$ cat src/rtl/hit_collector.sv
// hit_collector: scans LANES result words per input beat for leading-zero hits,
// queues {meta, lane, word} records in a FIFO and shifts them out serially, LSB first.
// Optional saturating hit counter: define HIT_CLOLLECTOR_COUNT_EN.
module hit_collector #(
  parameter int unsigned LANES  = 4,
  parameter int unsigned WORD_W = 32,
  parameter int unsigned META_W = 16,
  parameter int unsigned DEPTH  = 16,
  localparam int unsigned LIDX_W = (LANES > 1) ? $clog2(LANES) : 1,
  localparam int unsigned REC_W  = META_W + LIDX_W + WORD_W
) (
  input  logic                    clk,
  input  logic                    rst_n,
  input  logic                    in_valid,
  output logic                    in_ready,
  input  logic [LANES*WORD_W-1:0] in_word,
  input  logic [META_W-1:0]       in_meta,
  input  logic [6:0]              cfg_mask_bits,
  input  logic [LANES-1:0]        cfg_lane_en,
  input  logic                    out_req,
  output logic                    out_bit,
  output logic                    out_busy,
  output logic                    out_empty,
  output logic                    out_oflow,
  input  logic                    oflow_clr,
  output logic [15:0]             hit_count
);

  localparam int unsigned PTR_W  = $clog2(DEPTH);
  localparam int unsigned CNT_W  = PTR_W + 1;
  localparam int unsigned SCNT_W = $clog2(REC_W + 1);

  // Beat stage: lanes still waiting to be turned into records
  logic [LANES-1:0]        r_pend;
  logic [META_W-1:0]       r_meta;
  logic [LANES*WORD_W-1:0] r_words;

  // Record write register feeding the FIFO
  logic                    r_wr_vld;
  logic [REC_W-1:0]        r_wr_rec;

  // FIFO
  logic [REC_W-1:0]        r_mem [DEPTH];
  logic [PTR_W-1:0]        r_wr_ptr;
  logic [PTR_W-1:0]        r_rd_ptr;
  logic [CNT_W-1:0]        r_count;
  logic                    r_oflow;

  // Serial output
  logic [REC_W-1:0]        r_sh;
  logic [SCNT_W-1:0]       r_scnt;

  logic [WORD_W-1:0]       w_mask;
  logic [LANES-1:0]        w_hit;
  logic [LANES-1:0]        w_pend_rest;
  logic                    w_sel_vld;
  logic [LIDX_W-1:0]       w_sel_idx;
  logic [WORD_W-1:0]       w_sel_word;
  logic                    w_accept;
  logic                    w_empty;
  logic                    w_full;
  logic                    w_busy;
  logic                    w_pop;
  logic                    w_push;
  logic                    w_drop;

  // Hit detection on the incoming beat; shifts past WORD_W leave an all-ones mask
  always_comb begin
    w_mask = ~({WORD_W{1'b1}} >> cfg_mask_bits);
    w_hit  = '0;
    for (int k = 0; k < LANES; k++) begin
      w_hit[k] = cfg_lane_en[k] && ((in_word[k*WORD_W +: WORD_W] & w_mask) == '0);
    end
  end

  // Lowest-index pending lane is the one turned into a record this cycle
  always_comb begin
    w_sel_idx  = '0;
    w_sel_word = '0;
    for (int k = LANES - 1; k >= 0; k--) begin
      if (r_pend[k]) begin
        w_sel_idx  = LIDX_W'(k);
        w_sel_word = r_words[k*WORD_W +: WORD_W];
      end
    end
  end

  assign w_sel_vld   = |r_pend;
  assign w_pend_rest = r_pend & (r_pend - LANES'(1));

  // Ready only while at most one lane (stage or write register) is still unwritten
  assign in_ready = ~(|w_pend_rest) & ~(w_sel_vld & r_wr_vld);
  assign w_accept = in_valid & in_ready;

  assign w_empty = (r_count == '0);
  assign w_full  = (r_count == CNT_W'(DEPTH));
  assign w_busy  = (r_scnt != '0);
  assign w_pop   = out_req & ~w_empty & ~w_busy;
  assign w_push  = r_wr_vld & (~w_full | w_pop);
  assign w_drop  = r_wr_vld & w_full & ~w_pop;

  // Stage register: load a new beat or retire the lane just selected
  always_ff @(posedge clk or negedge rst_n) begin
    if (!rst_n) begin
      r_pend  <= '0;
      r_meta  <= '0;
      r_words <= '0;
    end else if (w_accept) begin
      r_pend  <= w_hit;
      r_meta  <= in_meta;
      r_words <= in_word;
    end else begin
      r_pend  <= w_pend_rest;
    end
  end

  // Record write register: one record per cycle toward the FIFO
  always_ff @(posedge clk or negedge rst_n) begin
    if (!rst_n) begin
      r_wr_vld <= 1'b0;
      r_wr_rec <= '0;
    end else begin
      r_wr_vld <= w_sel_vld;
      r_wr_rec <= {r_meta, w_sel_idx, w_sel_word};
    end
  end

  // FIFO storage; contents need no reset since pointers and count gate every read
  always_ff @(posedge clk) begin
    if (w_push) begin
      r_mem[r_wr_ptr] <= r_wr_rec;
    end
  end

  // FIFO pointers, occupancy and sticky overflow (a drop beats a same-cycle clear)
  always_ff @(posedge clk or negedge rst_n) begin
    if (!rst_n) begin
      r_wr_ptr <= '0;
      r_rd_ptr <= '0;
      r_count  <= '0;
      r_oflow  <= 1'b0;
    end else begin
      if (w_push) r_wr_ptr <= r_wr_ptr + PTR_W'(1);
      if (w_pop)  r_rd_ptr <= r_rd_ptr + PTR_W'(1);
      if (w_push && !w_pop) begin
        r_count <= r_count + CNT_W'(1);
      end else if (!w_push && w_pop) begin
        r_count <= r_count - CNT_W'(1);
      end
      if (w_drop) begin
        r_oflow <= 1'b1;
      end else if (oflow_clr) begin
        r_oflow <= 1'b0;
      end
    end
  end

  // Serialiser: load the FIFO head on a pop, then shift REC_W bits out LSB first
  always_ff @(posedge clk or negedge rst_n) begin
    if (!rst_n) begin
      r_sh   <= '0;
      r_scnt <= '0;
    end else if (w_pop) begin
      r_sh   <= r_mem[r_rd_ptr];
      r_scnt <= SCNT_W'(REC_W);
    end else if (w_busy) begin
      r_sh   <= r_sh >> 1;
      r_scnt <= r_scnt - SCNT_W'(1);
    end
  end

  assign out_bit   = w_busy & r_sh[0];
  assign out_busy  = w_busy;
  assign out_empty = w_empty;
  assign out_oflow = r_oflow;

`ifdef HIT_CLOLLECTOR_COUNT_EN
  logic [15:0] r_hit_cnt;

  // Count every hit reaching the FIFO write port, kept or dropped; saturates
  always_ff @(posedge clk or negedge rst_n) begin
    if (!rst_n) begin
      r_hit_cnt <= '0;
    end else if (r_wr_vld && (r_hit_cnt != 16'hFFFF)) begin
      r_hit_cnt <= r_hit_cnt + 16'd1;
    end
  end

  assign hit_count = r_hit_cnt;
`else
  assign hit_count = 16'h0000;
`endif

endmodule

$ cat config.mk
export PLATFORM = asap7
export DESIGN_NAME = hit_collector
export DESIGN_NICKNAME = d
export VERILOG_FILES = /design/src/rtl/hit_collector.sv
export SDC_FILE = /design/constraint.sdc
export NUM_CORES = 1
export LEC_CHECK = 0
export BUFFER_PORTS_ARGS = -buffer_cell BUFx2_ASAP7_75t_R
export CORE_UTILIZATION = 40
export CORNER = TC
export CTS_CLUSTER_DIAMETER = 25
export DETAILED_ROUTE_END_ITERATION = 10
export MAX_ROUTING_LAYER = M5
export PLACE_DENSITY = 0.56
export SLEW_MARGIN = 20
export SYNTH_ARGS = -nofsm -noshare
export SYNTH_HDL_FRONTEND = slang
export SYNTH_SLANG_ARGS = --single-unit
$ cat constraint.sdc
# times in ps, capacitances in fF
create_clock -name clk -period 600 [get_ports clk]
set_input_delay 60 -clock clk [delete_from_list [all_inputs] [get_ports clk]]
set_output_delay 60 -clock clk [all_outputs]
set_load 1 [all_outputs]
==> results of run 1 <==
[path summary, 6_finish.rpt]
check	to	slack, ps	depth (start not counted)
max in group asynchronous	r_wr_rec[40]$_DFF_PN0_	458	4
min	r_words[22]$_DFFE_PN0P_	8	3
max reg2reg	r_mem[2][26]$_DFFE_PP_	112	8
min in group clk	r_words[98]$_DFFE_PN0P_	14	4
min reg2reg	r_wr_rec[48]$_DFF_PN0_	49	1
max	r_mem[2][26]$_DFFE_PP_	112	8
[per-layer routing]
| metal | vias up | GRT usage, % | routed length, um |
|---|---|---|---|
| M7 | - | - | 0 |
| M6 | 0 | - | 0 |
| M5 | 0 | 1.62 | 422 |
| M4 | 290 | 2.05 | 1690 |
| M3 | 2799 | 24.1 | 10000 |
| M2 | 30100 | 28.2 | 8210 |
| M1 | 19000 | - | - |
[registers in the layout, summed over array words and instances (netlist names)]
register	count
r_count	5
r_words	128
r_sh	50
r_rd_ptr	4
r_meta	16
r_mem	800
r_wr_rec	50
r_wr_vld	1
r_wr_ptr	4
out_oflow	1
r_pend	4
r_scnt	6
[power groups by stage]
stage          logic, uW  registers (uW)  clock network [uW]
2_1_floorplan       1460            2240                   0
3_3_place_gp        1650            2280                   0
3_5_place_dp        1650            2280                   0
4_1_cts             1690            2220                1950
5_1_grt             1790            2210                2010
6_report            1720            2210                1930
[kinds of logic (layout without fill, tap and decap cells)]
| logic type | count (synthesis) | after routing | synth area share [%] |
|---|---|---|---|
| other | 2 | 285 | 0.0116 |
| AO/OA/AOI/OAI | 1802 | 1802 | 26.8 |
| XOR/XNOR | 11 | 11 | 0.234 |
| AND/OR/NAND/NOR | 1736 | 1736 | 20.7 |
| buffers and inverters | 934 | 1114 | 7.68 |
| adder cells (fa/ha/maj) | 3 | 3 | 0.0716 |
| flip-flops | 1069 | 1069 | 44.5 |
[per-stage QoR]
step	instances	cell area, um^2	util, %
5_1_grt	6421	821	43.8
3_3_place_gp	6002	764	40.8
3_5_place_dp	6002	764	40.8
2_1_floorplan	5840	766	-
4_1_cts	6416	820	43.7
6_report	6421	821	43.8
[synth_stat cells, drive strengths merged]
master | number | area share, %
BUF | 542 | 5.4
AO22 | 25 | 0.44
AND2 | 865 | 10
AND5 | 6 | 0.14
AND4 | 1 | 0.014
DFFHQN | 800 | 31
AO222 | 5 | 0.12
OR5 | 11 | 0.17
AOI21 | 833 | 13
INV | 392 | 2.3
AO32 | 14 | 0.22
MAJ | 1 | 0.017
NOR2 | 144 | 1.7
OA31 | 1 | 0.029
AOI211 | 1 | 0.023
AO211 | 3 | 0.093
XNOR2 | 10 | 0.21
XOR2 | 1 | 0.021
TIELO | 1 | 0.0058
OR2 | 58 | 0.67
AO221 | 13 | 0.25
OAI21 | 58 | 0.90
OR3 | 186 | 2.2
TIEHI | 1 | 0.0058
OAI22 | 51 | 0.99
OA21 | 61 | 0.83
NAND2 | 361 | 4.2
AO21 | 352 | 4.1
AND3 | 73 | 0.85
DFFASRHQN | 269 | 14
OA211 | 385 | 6.0
FA | 2 | 0.054
OR4 | 29 | 0.39
NOR3 | 2 | 0.043
[worst reg2reg max path: stages (launching register included)]
cell	delay [ps]
DFFASRHQNx1	73
AND5x2	50
AND2x4	27
INVx3	12
OA21x2	52
OR3x1	67
NOR2x1	107
BUFx3	70
AOI21x1	14
[final cells by class]
| cell class | count | area (um^2) |
|---|---|---|
| fillers | 8975 | 1050 |
| multi-input cells | 3552 | 361 |
| flip-flops and latches | 1069 | 335 |
| repair buffers | 612 | 50.7 |
| clock buffers | 93 | 31.0 |
| inverters | 392 | 17.3 |
| tie cells | 285 | 12.5 |
| well taps | 401 | 11.7 |
| clock inverters | 17 | 2.14 |
==> impl_table.tex, run 1 <==
\begin{tabular}{lr}
\hline
Metric & Value \\
\hline
\multicolumn{2}{l}{\textbf{Critical path}} \\
\quad Type of element launching the critical path & flop \\
\quad Beginning of the worst register-to-register path & r\_scnt[0]\$\_DFFE\_PN0P\_ \\
\quad Worst setup path start & r\_scnt[0]\$\_DFFE\_PN0P\_ \\
\quad Crit path largest cell delay & 107 ps \\
\quad CP required & 686 ps \\
\quad Highest fanout seen on the critical path & 22 \\
\quad Cell with the biggest individual delay on the critical path & NOR2x1 \\
\quad Worst path bufs/invs & 2 \\
\quad Data arrival time of the critical path & 575 ps \\
\quad Crit-path leading delay family & simple AND/OR/NAND/NOR gates \\
\quad Critical Path End Type & flop \\
\quad Crit-path cells & AND5x2 -> AND2x4 -> INVx3 -> OA21x2 -> OR3x1 -> NOR2x1 -> BUFx3 -> AOI21x1 \\
\quad Class of the most critical setup path & flop to flop \\
\multicolumn{2}{l}{\textbf{GRT}} \\
\quad First-pass GRT wire length & 29200 um \\
\quad Global route total overflow & 0 \\
\quad Number of global-route vias before repair & 45800 \\
\quad Global-route total usage across every layer & 15.0\% \\
\quad Largest net degree at the start of global routing & 188 \\
\multicolumn{2}{l}{\textbf{Timing}} \\
\quad Achievable clock frequency & 2050 MHz \\
\quad Worst setup margin & 112 ps \\
\quad Number of failing hold endpoints at the final stage & 0 \\
\quad Worst Clk Skew & 12.8 ps \\
\quad Worst slew margin relative to its limit & 17.2\% \\
\quad Minimum hold slack & 7.69 ps \\
\quad Setup repair after global routing missed its margin & no \\
\quad Final period util & 81.4\% \\
\quad Post-route setup TNS & 0 ps \\
\quad Final worst path period need & 488 ps \\
\quad Pins Over Slew Limit & 0 \\
\quad Final setup violation count & 0 \\
\quad Measured slew at the worst slew-check pin & 265 ps \\
\multicolumn{2}{l}{\textbf{Synthesis}} \\
\quad Gate Count Post-Synth & 5557 \\
\quad Number of storage elements in the synthesis netlist & 1069 \\
\quad Cell area after technology mapping & 754 um\^{}2 \\
\quad Number of warning messages in the yosys log & 1 \\
\quad Distinct cells, synth & 41 \\
\quad Sequential cell area fraction in the yosys report & 44.5\% \\
\quad Avg Cell Area, Syn & 0.136 um\^{}2 \\
\multicolumn{2}{l}{\textbf{Clocking}} \\
\quad Post-CTS Setup Inserts & 0 \\
\quad CTS sink count & 1069 \\
\quad Clock-pin slew of the registers on the worst-case setup and hold paths & 16 ps \\
\quad Root buffer cell & BUFx16f \\
\quad Clock tree from TritonCTS & built \\
\quad Number of buffers on the longest clock path & 3 \\
\quad Cts hold-fix bufs & 304 \\
\quad H-tree Lvls & 2 \\
\quad Clock latency on the worst-skew pair & 103 ps \\
\quad TritonCTS Buffers & 58 \\
\multicolumn{2}{l}{\textbf{Finish}} \\
\quad Commonest non-fill, non-tap cells in the layout & 833 x AOI21x1, 814 x AND2x2, 800 x DFFHQNx1 \\
\quad Number of diodes added for antenna fixing & 0 \\
\quad Share of final-layout standard cells stronger than drive strength 1 & 35.2\% \\
\quad Growth of design area from synthesis to finish & 8.92\% \\
\quad Most common cell after layout, fill and taps aside & AOI21x1 \\
\quad Number of nets at the end of the flow & 6132 \\
\multicolumn{2}{l}{\textbf{Power}} \\
\quad Reported leakage power & 0.776 uW \\
\quad Post-layout power & 5870 uW \\
\quad Cell Pwr Density & 7150 mW/mm\^{}2 \\
\quad Share of total power in the clock network & 32.9\% \\
\quad Sequential cell fraction of total power & 37.7\% \\
\quad Cell-internal power & 4070 uW \\
\quad Part of the power in combinational logic & 29.4\% \\
\quad Switching power & 1800 uW \\
\quad Switching share of power & 30.7\% \\
\quad Worst-case vdd ir drop & 0.00456 V \\
\multicolumn{2}{l}{\textbf{Job}} \\
\quad Max-cap violations & 0 \\
\multicolumn{2}{l}{\textbf{Drt}} \\
\quad DR pass1 iterations & 7 \\
\quad DR vias & 52200 \\
\quad Number of design-rule violations left by the first detailed-router iteration & 1060 \\
\quad Detailed Route WL & 20400 um \\
\quad Final antenna-violating net count & 0 \\
\quad Total DRC errors in the routed layout & 0 \\
\quad Average routed wire per standard cell & 3.17 um \\
\quad Number of vias per cell & 8.14 \\
\multicolumn{2}{l}{\textbf{Die}} \\
\quad Die area & 0.00206 mm\^{}2 \\
\quad Die span in y & 45.4 um \\
\quad Starting utilization of the core area & 40.2\% \\
\quad Die Width & 45.4 um \\
\quad Number of placement rows & 160 \\
\quad Floorplan core area & 0.00187 mm\^{}2 \\
\quad I/O pin cnt & 181 \\
\multicolumn{2}{l}{\textbf{Hold path}} \\
\quad Worst hold path class & input pin to async pin \\
\multicolumn{2}{l}{\textbf{Placement}} \\
\quad Dpl ws & 136 ps \\
\quad Detailed placer's ending HPWL & 12300 um \\
\quad Port-buffer cells & 164 \\
\quad Placer's final routability congestion estimate & 0.649 \\
\multicolumn{2}{l}{\textbf{Status}} \\
\quad Result of the run & completed \\
\hline
\end{tabular}
No activity file was read; power rests on OpenSTA's default activity.
==> run 2, diff against run 1 <==
Clock period 600 ps to 500 ps, I/O delays scaled along.
==> run 2 against run 1 <==
Against the previous run: the flow now finishes with violations (max-slew violations, negative setup slack); hold slack gained 10 ps; utilization grew 0.80 points; sequential power grew 19%; critical endpoint is now r_sh[45]$_DFFE_PN0P_; largest power group unchanged.
==> impl_table.tex, run 2 (synthesized netlist as in run 1, its figures left out) <==
\begin{tabular}{lr}
\hline
Metric & Value \\
\hline
\multicolumn{2}{l}{\textbf{Power}} \\
\quad Switching power & 2210 uW \\
\quad Reported leakage power & 0.795 uW \\
\quad Switching share of power & 30.7\% \\
\quad Worst-case vdd ir drop & 0.00475 V \\
\quad Post-layout power & 7190 uW \\
\quad Cell-internal power & 4980 uW \\
\quad Part of the power in combinational logic & 29.8\% \\
\quad Share of total power in the clock network & 33.4\% \\
\quad Cell Pwr Density & 8600 mW/mm\^{}2 \\
\quad Sequential cell fraction of total power & 36.7\% \\
\multicolumn{2}{l}{\textbf{Clocking}} \\
\quad CTS sink count & 1069 \\
\quad Number of buffers on the longest clock path & 3 \\
\quad Root buffer cell & BUFx16f \\
\quad H-tree Lvls & 2 \\
\quad Clock tree from TritonCTS & built \\
\quad TritonCTS Buffers & 61 \\
\quad Clock-pin slew of the registers on the worst-case setup and hold paths & 22 ps \\
\quad Clock latency on the worst-skew pair & 106 ps \\
\multicolumn{2}{l}{\textbf{Drt}} \\
\quad Detailed Route WL & 20200 um \\
\quad Final antenna-violating net count & 0 \\
\quad DR vias & 52900 \\
\quad Total DRC errors in the routed layout & 0 \\
\quad DR pass1 iterations & 4 \\
\quad Number of vias per cell & 8.04 \\
\quad Average routed wire per standard cell & 3.07 um \\
\quad Number of design-rule violations left by the first detailed-router iteration & 1055 \\
\multicolumn{2}{l}{\textbf{Finish}} \\
\quad Number of diodes added for antenna fixing & 0 \\
\quad Filler cell count & 8998 \\
\quad Register containing the most flip-flops in the final layout & r\_mem \\
\quad Number of nets at the end of the flow & 6289 \\
\quad Commonest non-fill, non-tap cells in the layout & 833 x AOI21x1, 814 x AND2x2, 800 x DFFHQNx1 \\
\quad Regs by FF count & r\_mem (800), r\_words (128) \\
\quad Growth of design area from synthesis to finish & 10.9\% \\
\quad Share of final-layout standard cells stronger than drive strength 1 & 36.9\% \\
\quad Max FFs per register & 800 \\
\quad Most common cell after layout, fill and taps aside & AOI21x1 \\
\quad Post-layout instance area & 836 um\^{}2 \\
\multicolumn{2}{l}{\textbf{Critical path}} \\
\quad Highest fanout seen on the critical path & 119 \\
\quad Cell with the biggest individual delay on the critical path & OA211x2 \\
\quad Worst setup path start & r\_rd\_ptr[0]\$\_DFFE\_PN0P\_ \\
\quad CP required & 590 ps \\
\quad Crit-path cells & BUFx6f -> BUFx24 -> OA211x2 -> OR3x1 -> AND3x1 -> AO21x1 -> AO21x1 \\
\quad Type of element launching the critical path & flop \\
\quad Critical Path End Type & flop \\
\quad Data arrival time of the critical path & 639 ps \\
\quad Crit path largest cell delay & 107 ps \\
\quad Most prevalent standard cell on the critical path & AO21x1 \\
\quad Beginning of the worst register-to-register path & r\_rd\_ptr[0]\$\_DFFE\_PN0P\_ \\
\quad Class of the most critical setup path & flop to flop \\
\multicolumn{2}{l}{\textbf{Timing}} \\
\quad Worst slew margin relative to its limit & -44.6\% \\
\quad Achievable clock frequency & 1820 MHz \\
\quad Measured slew at the worst slew-check pin & 463 ps \\
\quad Final period util & 110\% \\
\quad Minimum hold slack & 17.8 ps \\
\quad Setup repair after global routing missed its margin & no \\
\quad Final setup violation count & 5 \\
\quad Pins Over Slew Limit & 70 \\
\quad Worst Clk Skew & 15.6 ps \\
\quad Final worst path period need & 549 ps \\
\quad Number of failing hold endpoints at the final stage & 0 \\
\quad Worst setup margin & -49.4 ps \\
\multicolumn{2}{l}{\textbf{Die}} \\
\quad Die area & 0.00206 mm\^{}2 \\
\quad Starting utilization of the core area & 40.2\% \\
\quad Die span in y & 45.4 um \\
\quad Floorplan core area & 0.00187 mm\^{}2 \\
\quad I/O pin cnt & 181 \\
\quad Die Width & 45.4 um \\
\quad Number of placement rows & 160 \\
\multicolumn{2}{l}{\textbf{GRT}} \\
\quad First-pass GRT wire length & 29100 um \\
\quad Global-route total usage across every layer & 15.0\% \\
\quad Number of global-route vias before repair & 46400 \\
\quad Global route total overflow & 0 \\
\quad Largest net degree at the start of global routing & 160 \\
\multicolumn{2}{l}{\textbf{Hold path}} \\
\quad Launch instance of the worst min-delay path & in\_word[124] \\
\quad Worst hold path class & input pin to flop \\
\multicolumn{2}{l}{\textbf{Placement}} \\
\quad Placer's final routability congestion estimate & 0.651 \\
\quad Port-buffer cells & 164 \\
\quad Detailed placer's ending HPWL & 12100 um \\
\quad Instance area after placement & 767 um\^{}2 \\
\quad Dpl ws & 68.8 ps \\
\multicolumn{2}{l}{\textbf{Job}} \\
\quad Max-cap violations & 0 \\
\multicolumn{2}{l}{\textbf{Status}} \\
\quad Result of the run & finished, violations left \\
\quad Violated checks & max-slew violations, negative setup slack \\
\hline
\end{tabular}
run 2: power by group through the flow:
| stage | clock [uW] | combinational (uW) | sequential [uW] |
|---|---|---|---|
| 5_1_grt | 2500 | 2230 | 2640 |
| 2_1_floorplan | 0 | 1750 | 2690 |
| 6_report | 2400 | 2140 | 2640 |
| 4_1_cts | 2420 | 2110 | 2640 |
| 3_3_place_gp | 0 | 2040 | 2710 |
| 3_5_place_dp | 0 | 2040 | 2720 |
run 2: critical path: cells and delay by family, from the launching register on:
| kind | cells | cell delay, ps |
|---|---|---|
| AO/OA/AOI/OAI | 3 | 157 |
| AND/OR/NAND/NOR | 2 | 51 |
| buffers and inverters | 2 | 80 |
| flip-flops | 1 | 102 |
run 2: what timing repair did:
action,4_1_cts,5_1_grt
hold buffers,444,0
endpoints found under the hold margin,237,0
setup buffers,0,0
run 2: final timing paths:
kind / cells after the start / slack (ps) / endpoint
min in group asynchronous: 5 / 28 / r_words[41]$_DFFE_PN0P_
max in group asynchronous: 5 / 389 / r_words[126]$_DFFE_PN0P_
setup / recovery: 7 / -49 / r_sh[45]$_DFFE_PN0P_
hold reg to reg: 1 / 43 / r_wr_rec[44]$_DFF_PN0_
hold / removal: 5 / 18 / r_pend[3]$_DFF_PN0_
setup reg to reg: 7 / -49 / r_sh[45]$_DFFE_PN0P_
run 2: layer usage:
| metal | track usage (%) | wire [um] | vias to the layer above |
|---|---|---|---|
| M1 | - | - | 19300 |
| M6 | - | 0 | 0 |
| M2 | 28.6 | 8300 | 30500 |
| M3 | 23.5 | 9810 | 2743 |
| M7 | - | 0 | - |
| M4 | 1.73 | 1540 | 286 |
| M5 | 2.15 | 527 | 0 |
run 2: per-stage QoR:
stage               instances  TNS (ps)  utilization (%)
CTS                      6578         0             44.6
global route             6581         0             44.6
floorplan                5840         0                -
global placement         6018         0             41.0
finish                   6581      -200             44.6
detailed placement       6018         0             41.0
run 2: area by class of cell:
cell class                 instances  area, um^2  area share [%]
clock buffer                      96        32.0            3.82
clock inverter                    20        2.93           0.350
inverter                         392        17.3            2.07
multi-input combinational       3552         361            43.1
sequential                      1069         335            40.1
tap                              401        11.7            1.40
tie                              285        12.5            1.49
timing repair buffer             766        63.9            7.64
